### config.mk
export PLATFORM = asap7
export DESIGN_NAME = time_adjust_ctrl
export DESIGN_NICKNAME = d
export VERILOG_FILES = /design/src/rtl/time_pkg.sv /design/src/rtl/key_debounce.sv /design/src/rtl/time_adjust_ctrl.sv
export SDC_FILE = /design/constraint.sdc
export NUM_CORES = 1
export LEC_CHECK = 0
export BUFFER_PORTS_ARGS = -buffer_cell BUFx4_ASAP7_75t_R
export CAP_MARGIN = 20
export CORE_MARGIN = 1.2
export CORE_UTILIZATION = 40
export CORNER = WC
export DETAILED_ROUTE_END_ITERATION = 12
export PLACE_DENSITY = 0.61
export SYNTH_ARGS = -nofsm -noshare
export SYNTH_HDL_FRONTEND = slang
export SYNTH_SLANG_ARGS = --single-unit
### constraint.sdc
# times in ps, capacitances in fF
create_clock -name CLOCK_50 -period 830 [get_ports CLOCK_50]
set_clock_uncertainty 10 [all_clocks]
set_input_delay 83 -clock CLOCK_50 [delete_from_list [all_inputs] [get_ports CLOCK_50]]
set_output_delay 83 -clock CLOCK_50 [all_outputs]
set_load 1 [all_outputs]
### src/rtl/time_pkg.sv
// time_pkg: shared definitions for the time-setting front end.
//   - state_e      : RUN / ADJUST mode encoding
//   - KEY_*        : index of each push-button within the 4-bit KEY bus
//   - SELECT_*     : digit-select limits (0..7 time digits, 8..15 date digits)
//   - next_select(): digit index advance with wrap 15 -> 0
package time_pkg;

  typedef enum logic {
    ST_RUN    = 1'b0,
    ST_ADJUST = 1'b1
  } state_e;

  localparam int KEY_MODE = 0;
  localparam int KEY_NEXT = 1;
  localparam int KEY_INC  = 2;
  localparam int KEY_DEC  = 3;

  localparam logic [3:0] SELECT_TIME_LAST = 4'd7;
  localparam logic [3:0] SELECT_LAST      = 4'd15;

  function automatic logic [3:0] next_select(input logic [3:0] sel);
    return (sel == SELECT_LAST) ? 4'd0 : sel + 4'd1;
  endfunction

endpackage

### src/rtl/key_debounce.sv
// key_debounce: one push-button input path.
//   Two-flop synchroniser, stable-time debounce counter, press-edge strobe.
//   Ports:
//     clk_i    in  clock
//     rst_ni   in  asynchronous active-low reset
//     key_ni   in  raw active-low key, asynchronous to clk_i
//     press_o  out one-cycle strobe on the debounced 1->0 edge
//     level_o  out debounced level (1 = released); present only when
//                  TIME_ADJUST_AUTO_REPEAT_EN is defined
//   The debounced level falls 2 + DEBOUNCE_CYCLES cycles after a clean raw
//   edge; press_o is high in the cycle right after that clock edge.
module key_debounce #(
  parameter int DEBOUNCE_CYCLES = 1_000_000
) (
  input  logic clk_i,
  input  logic rst_ni,
  input  logic key_ni,
  output logic press_o
`ifdef TIME_ADJUST_AUTO_REPEAT_EN
  ,
  output logic level_o
`endif
);

  localparam int CW = (DEBOUNCE_CYCLES > 1) ? $clog2(DEBOUNCE_CYCLES) : 1;
  localparam logic [CW-1:0] CNT_LAST = CW'(DEBOUNCE_CYCLES - 1);

  logic          sync1_q, sync2_q;
  logic          level_q, level_d;
  logic          press_q, press_d;
  logic [CW-1:0] cnt_q, cnt_d;

  // The counter only runs while the synced input disagrees with the
  // debounced level, so any bounce back to the old level restarts it.
  always_comb begin
    level_d = level_q;
    cnt_d   = cnt_q;
    if (sync2_q == level_q) begin
      cnt_d = '0;
    end else if (cnt_q == CNT_LAST) begin
      level_d = sync2_q;
      cnt_d   = '0;
    end else begin
      cnt_d = cnt_q + 1'b1;
    end
    press_d = level_q & ~level_d;
  end

  always_ff @(posedge clk_i or negedge rst_ni) begin
    if (!rst_ni) begin
      sync1_q <= 1'b1;
      sync2_q <= 1'b1;
      level_q <= 1'b1;
      press_q <= 1'b0;
      cnt_q   <= '0;
    end else begin
      sync1_q <= key_ni;
      sync2_q <= sync1_q;
      level_q <= level_d;
      press_q <= press_d;
      cnt_q   <= cnt_d;
    end
  end

  assign press_o = press_q;
`ifdef TIME_ADJUST_AUTO_REPEAT_EN
  assign level_o = level_q;
`endif

endmodule

### src/rtl/time_adjust_ctrl.sv
// time_adjust_ctrl: time-setting front end for the clock display.
//   Debounces KEY[3:0] and runs the RUN/ADJUST mode machine.
//   Ports:
//     CLOCK_50   in  system clock
//     rst_n      in  asynchronous active-low reset
//     KEY[3:0]   in  raw active-low buttons: 0 mode, 1 next, 2 inc, 3 dec
//     adjust     out 1 = running display, 0 = adjust mode (also the mode state)
//     select     out digit index being adjusted (0..15)
//     hold       out 1 = time counters frozen (throughout ADJUST)
//     inc_pulse  out one-cycle increment strobe for the selected digit
//     dec_pulse  out one-cycle decrement strobe for the selected digit
//   Build option: TIME_ADJUST_AUTO_REPEAT_EN adds auto-repeat of inc/dec
//   while the key stays held in ADJUST.
//   Press priority within one cycle: mode > next > inc > dec.
module time_adjust_ctrl
  import time_pkg::*;
#(
  parameter int DEBOUNCE_CYCLES = 1_000_000,
  parameter int TIMEOUT_CYCLES  = 500_000_000,
  parameter int REPEAT_DELAY    = 25_000_000,
  parameter int REPEAT_PERIOD   = 5_000_000
) (
  input  logic       CLOCK_50,
  input  logic       rst_n,
  input  logic [3:0] KEY,
  output logic       adjust,
  output logic [3:0] select,
  output logic       hold,
  output logic       inc_pulse,
  output logic       dec_pulse
);

  if (DEBOUNCE_CYCLES < 1 || TIMEOUT_CYCLES < 2 ||
      REPEAT_DELAY < 1 || REPEAT_PERIOD < 1) begin : g_bad_params
    $error("time_adjust_ctrl: cycle-count parameters out of range");
  end

  localparam int TW = (TIMEOUT_CYCLES > 1) ? $clog2(TIMEOUT_CYCLES) : 1;
  localparam logic [TW-1:0] TO_LAST = TW'(TIMEOUT_CYCLES - 1);

  logic [3:0] key_press;
`ifdef TIME_ADJUST_AUTO_REPEAT_EN
  logic [3:0] key_level;
`endif

  for (genvar i = 0; i < 4; i++) begin : g_key
    key_debounce #(
      .DEBOUNCE_CYCLES(DEBOUNCE_CYCLES)
    ) u_key_debounce (
      .clk_i   (CLOCK_50),
      .rst_ni  (rst_n),
      .key_ni  (KEY[i]),
`ifdef TIME_ADJUST_AUTO_REPEAT_EN
      .level_o (key_level[i]),
`endif
      .press_o (key_press[i])
    );
  end

  logic ev_inc, ev_dec;

`ifdef TIME_ADJUST_AUTO_REPEAT_EN
  localparam int RMAX = (REPEAT_DELAY > REPEAT_PERIOD) ? REPEAT_DELAY : REPEAT_PERIOD;
  localparam int RW   = $clog2(RMAX + 1);

  logic [RW-1:0] rep_cnt_q, rep_cnt_d, rep_last;
  logic          rep_armed_q, rep_armed_d;
  logic          rep_period_q, rep_period_d;
  logic          rep_fire;
  logic          inc_held, dec_held;
  state_e        state_q;

  assign inc_held = ~key_level[KEY_INC];
  assign dec_held = ~key_level[KEY_DEC];
  assign rep_last = rep_period_q ? RW'(REPEAT_PERIOD - 1) : RW'(REPEAT_DELAY - 1);

  // Armed by an inc/dec press strobe seen in ADJUST; the first repeat waits
  // REPEAT_DELAY cycles, later ones REPEAT_PERIOD cycles.
  always_comb begin
    rep_cnt_d    = rep_cnt_q;
    rep_armed_d  = rep_armed_q;
    rep_period_d = rep_period_q;
    rep_fire     = 1'b0;
    if (state_q != ST_ADJUST || !(inc_held || dec_held)) begin
      rep_cnt_d    = '0;
      rep_armed_d  = 1'b0;
      rep_period_d = 1'b0;
    end else if (key_press[KEY_INC] || key_press[KEY_DEC]) begin
      rep_cnt_d    = '0;
      rep_armed_d  = 1'b1;
      rep_period_d = 1'b0;
    end else if (rep_armed_q) begin
      if (rep_cnt_q == rep_last) begin
        rep_fire     = 1'b1;
        rep_cnt_d    = '0;
        rep_period_d = 1'b1;
      end else begin
        rep_cnt_d = rep_cnt_q + 1'b1;
      end
    end
  end

  always_ff @(posedge CLOCK_50 or negedge rst_n) begin
    if (!rst_n) begin
      rep_cnt_q    <= '0;
      rep_armed_q  <= 1'b0;
      rep_period_q <= 1'b0;
    end else begin
      rep_cnt_q    <= rep_cnt_d;
      rep_armed_q  <= rep_armed_d;
      rep_period_q <= rep_period_d;
    end
  end

  assign ev_inc = key_press[KEY_INC] | (rep_fire & inc_held);
  assign ev_dec = key_press[KEY_DEC] | (rep_fire & ~inc_held & dec_held);
`else
  state_e state_q;

  assign ev_inc = key_press[KEY_INC];
  assign ev_dec = key_press[KEY_DEC];
`endif

  state_e        state_d;
  logic [3:0]    select_q, select_d;
  logic          inc_q, inc_d;
  logic          dec_q, dec_d;
  logic [TW-1:0] to_cnt_q, to_cnt_d;

  // Priority chain: only the highest-priority event acts, and any acted
  // press leaves the timeout counter at zero even if it was about to expire.
  always_comb begin
    state_d  = state_q;
    select_d = select_q;
    inc_d    = 1'b0;
    dec_d    = 1'b0;
    to_cnt_d = to_cnt_q;
    case (state_q)
      ST_RUN: begin
        to_cnt_d = '0;
        if (key_press[KEY_MODE]) begin
          state_d  = ST_ADJUST;
          select_d = 4'd0;
        end
      end
      ST_ADJUST: begin
        to_cnt_d = '0;
        if (key_press[KEY_MODE]) begin
          state_d = ST_RUN;
        end else if (key_press[KEY_NEXT]) begin
          select_d = next_select(select_q);
        end else if (ev_inc) begin
          inc_d = 1'b1;
        end else if (ev_dec) begin
          dec_d = 1'b1;
        end else if (to_cnt_q == TO_LAST) begin
          state_d = ST_RUN;
        end else begin
          to_cnt_d = to_cnt_q + 1'b1;
        end
      end
      default: begin
        state_d = ST_RUN;
      end
    endcase
  end

  always_ff @(posedge CLOCK_50 or negedge rst_n) begin
    if (!rst_n) begin
      state_q  <= ST_RUN;
      select_q <= 4'd0;
      inc_q    <= 1'b0;
      dec_q    <= 1'b0;
      to_cnt_q <= '0;
    end else begin
      state_q  <= state_d;
      select_q <= select_d;
      inc_q    <= inc_d;
      dec_q    <= dec_d;
      to_cnt_q <= to_cnt_d;
    end
  end

  assign adjust    = (state_q == ST_RUN);
  assign hold      = (state_q == ST_ADJUST);
  assign select    = select_q;
  assign inc_pulse = inc_q;
  assign dec_pulse = dec_q;

endmodule

==> flow_metrics.env <==
export IMPL_total_power_uw=253
export IMPL_cts_tree="done"
export IMPL_setup_viol=0
export IMPL_clockBufferDepth=2
export IMPL_initial_core_util=0.407
export IMPL_synth_cell_types=28
export IMPL_grt_use_total=0.0582
export IMPL_ys_seq_area_frac=0.534
export IMPL_portBuffers=13
export IMPL_cp_slowest_cell="DFFASRHQNx1"
export IMPL_synth_area_per_cell_um2=0.158
export IMPL_drt_iter0_drc=166
export IMPL_htreeDepth=4
export IMPL_p_leak_uw=1.06
export IMPL_ant_nets=0
export IMPL_fin_crit_sh=0.680
export IMPL_dp_hpwl_um=1000
export IMPL_cts_sink_count=132
export IMPL_hold_viol=0
export IMPL_fp_row_count=56
export IMPL_wl_m3_um=752
export IMPL_top_layer="M5"
export IMPL_outcome="finished, final reports clean"
export IMPL_syn_to_final_growth_pct=15.2
export IMPL_grt_pass1_wl_um=2500
export IMPL_routed_wl_m4_um=85
export IMPL_path_clk_slew_ps=23
export IMPL_drc=0
export IMPL_crit_fanout=12
export IMPL_die_h_um=17.7
export IMPL_utilization=0.469
export IMPL_grt_max_degree=68
export IMPL_max_freq_ghz=1.77
export IMPL_cts_setup_buffers=0
export IMPL_ir_worst_vdd_mv=1.36
export IMPL_die_x_um=17.7
export IMPL_hold_ws_ps=7.07
export IMPL_overflow=0
export IMPL_cp_end_kind="flop"
export IMPL_dieArea_um2=313
export IMPL_cp_arrival_ps=644
export IMPL_worst_ep_required_time_ps=910
export IMPL_routedWlPerCell_um=1.68
export IMPL_rsz0062_at_grt="false"
export IMPL_io_pins=14
export IMPL_vias=5797
export IMPL_clock_root_buffer="BUFx4"
export IMPL_netlist_area_um2=93.6
export IMPL_grt_pass1_vias=5468
export IMPL_synth_seq_cells=132
export IMPL_globalplace_congestion=0.544
export IMPL_worst_slew_pin_slew_ps=262
export IMPL_antennaDiodeCount=0
export IMPL_crit_chain="OR5x1, OR4x1, OR3x1, XOR2x2, AND2x2"
export IMPL_critPathMaxStageDelay_ps=120
export IMPL_ys_warn_count=1
export IMPL_fin_tns_setup_ps=0
export IMPL_maxSlewViolCount=0
export IMPL_wl_m2_um=598
export IMPL_drt_pre_antenna_iters=3
export IMPL_synth_ff_type="DFFASRHQNx1"
export IMPL_drive_gt1_frac=0.204
export IMPL_cap_violations=0
export IMPL_clock_latency_ps=124
export IMPL_nets=749
export IMPL_postSynthCellCount=593
export IMPL_routed_wl_um=1460
export IMPL_fin_crit_ps=565
export IMPL_vias_per_cell=6.68
export IMPL_core_area_um2=230
export IMPL_start_kind="flop"
export IMPL_hp_class="in -> async"
export IMPL_async_reset_ff_frac=1.00
export IMPL_critPathKind="reg -> reg"
export IMPL_power_density_nw_per_um2=2340
export IMPL_cts_buffers=17
export IMPL_slew_headroom=0.180
## final timing paths
path                                                           start                                     endpoint  slack (ps)  cells past startpoint
max                                            to_cnt_q[0]$_DFF_PN0_                       to_cnt_q[26]$_DFF_PN0_         265                      5
min                                                            rst_n  g_key[1].u_key_debounce.cnt_q[17]$_DFF_PN0_           7                      2
max reg2reg                                    to_cnt_q[0]$_DFF_PN0_                       to_cnt_q[26]$_DFF_PN0_         265                      5
min reg2reg                g_key[3].u_key_debounce.sync1_q$_DFF_PN1_    g_key[3].u_key_debounce.sync2_q$_DFF_PN1_          54                      1
max in group asynchronous                                      rst_n    g_key[0].u_key_debounce.level_q$_DFF_PN1_         566                      3
min in group CLOCK_50                                         KEY[2]    g_key[2].u_key_debounce.sync1_q$_DFF_PN1_          13                      3
## logic make-up after synthesis
kind of cell	after synthesis	share of synthesized area
compound gates	47	0.0573
xor+xnor	34	0.0585
buf+inv	70	0.0450
flops	132	0.534
other cells	1	0.000467
simple gates	309	0.304
## synth_stat cells (6+ instances only)
| master | number | area (µm²) |
|---|---|---|
| OR2x2 | 17 | 1.49 |
| AND2x2 | 34 | 2.97 |
| AND5x1 | 7 | 0.816 |
| INVx1 | 46 | 2.01 |
| OAI21x1 | 29 | 3.38 |
| DFFASRHQNx1 | 132 | 50.0 |
| NAND2x1 | 54 | 4.72 |
| OR3x1 | 47 | 4.11 |
| AND4x1 | 16 | 1.63 |
| XOR2x2 | 22 | 3.53 |
| NOR2x1 | 12 | 1.05 |
| BUFx2 | 17 | 1.24 |
| OA211x2 | 7 | 0.816 |
| OR5x1 | 12 | 1.40 |
| XNOR2x2 | 10 | 1.60 |
| BUFx6f | 6 | 0.875 |
| AND3x1 | 80 | 7.00 |
| OR4x1 | 23 | 2.35 |
## report_power, final
part / switching (µW) / internal, µW
clock network: 60.2 / 92.5
registers: 1.73 / 85.4
logic: 8.63 / 3.49
## sequential cells by signal (all words and copies together) (netlist names)
name                          count
g_key.u_key_debounce.cnt_q       80
to_cnt_q                         29
g_key.u_key_debounce.level_q      4
g_key.u_key_debounce.press_o      4
g_key.u_key_debounce.sync1_q      4
g_key.u_key_debounce.sync2_q      4
select                            4
dec_pulse                         1
hold                              1
inc_pulse                         1
## repair_timing
item | in CTS | in global routing
endpoints found under the setup margin | 0 | 0
hold endpoints to repair | 62 | 0
hold buffers | 9 | 0
gates resized for setup | 0 | 0
## cells in the final DEF (no fill, tap or decap), drive strengths merged
cell type,synthesis,layout
NAND2,54,54
OR3,47,47
OA21,4,4
AO21,4,4
XNOR2,12,12
OA211,7,7
DFFASRHQN,132,132
OR4,25,25
OAI21,29,29
AO32,2,2
XOR2,22,22
OR2,19,19
AND4,16,16
AOI211,1,1
BUF,24,47
NOR2,12,12
OR5,12,12
AND3,80,80
AND5,7,7
INV,46,55
TIEHI,1,132
AND2,34,34
NOR3,3,3
## per-stage QoR
step	std cells	instance area [µm²]	setup slack [ps]
6_report	868	108	265
5_1_grt	868	108	255
4_1_cts	868	108	269
3_5_place_dp	827	102	273
3_3_place_gp	827	102	278
2_1_floorplan	724	99.4	290
## area by class of cell
class / instances / area, µm²
Clock inverter: 9 / 0.773
Tie cell: 132 / 5.77
Tap cell: 112 / 3.27
Fill cell: 1138 / 122
Timing Repair Buffer: 24 / 2.16
Inverter: 46 / 2.01
Multi-Input combinational cell: 390 / 39.3
Sequential cell: 132 / 50.0
Clock buffer: 23 / 4.53
## critical path: cells and delay by family, from the launching register on
| family | cells | cell delay, ps |
|---|---|---|
| xor gates and xnor gates | 1 | 61 |
| DFF | 1 | 120 |
| and+or+nand+nor | 4 | 336 |
## layer usage
layer  global-route usage  up-vias
M1                      -     2213
M7                      0        -
M4                 0.0177       19
M6                      0        0
M5                 0.0146        0
M2                  0.134     3364
M3                  0.119      201
Note: power is estimated with default switching activity, not from simulation.
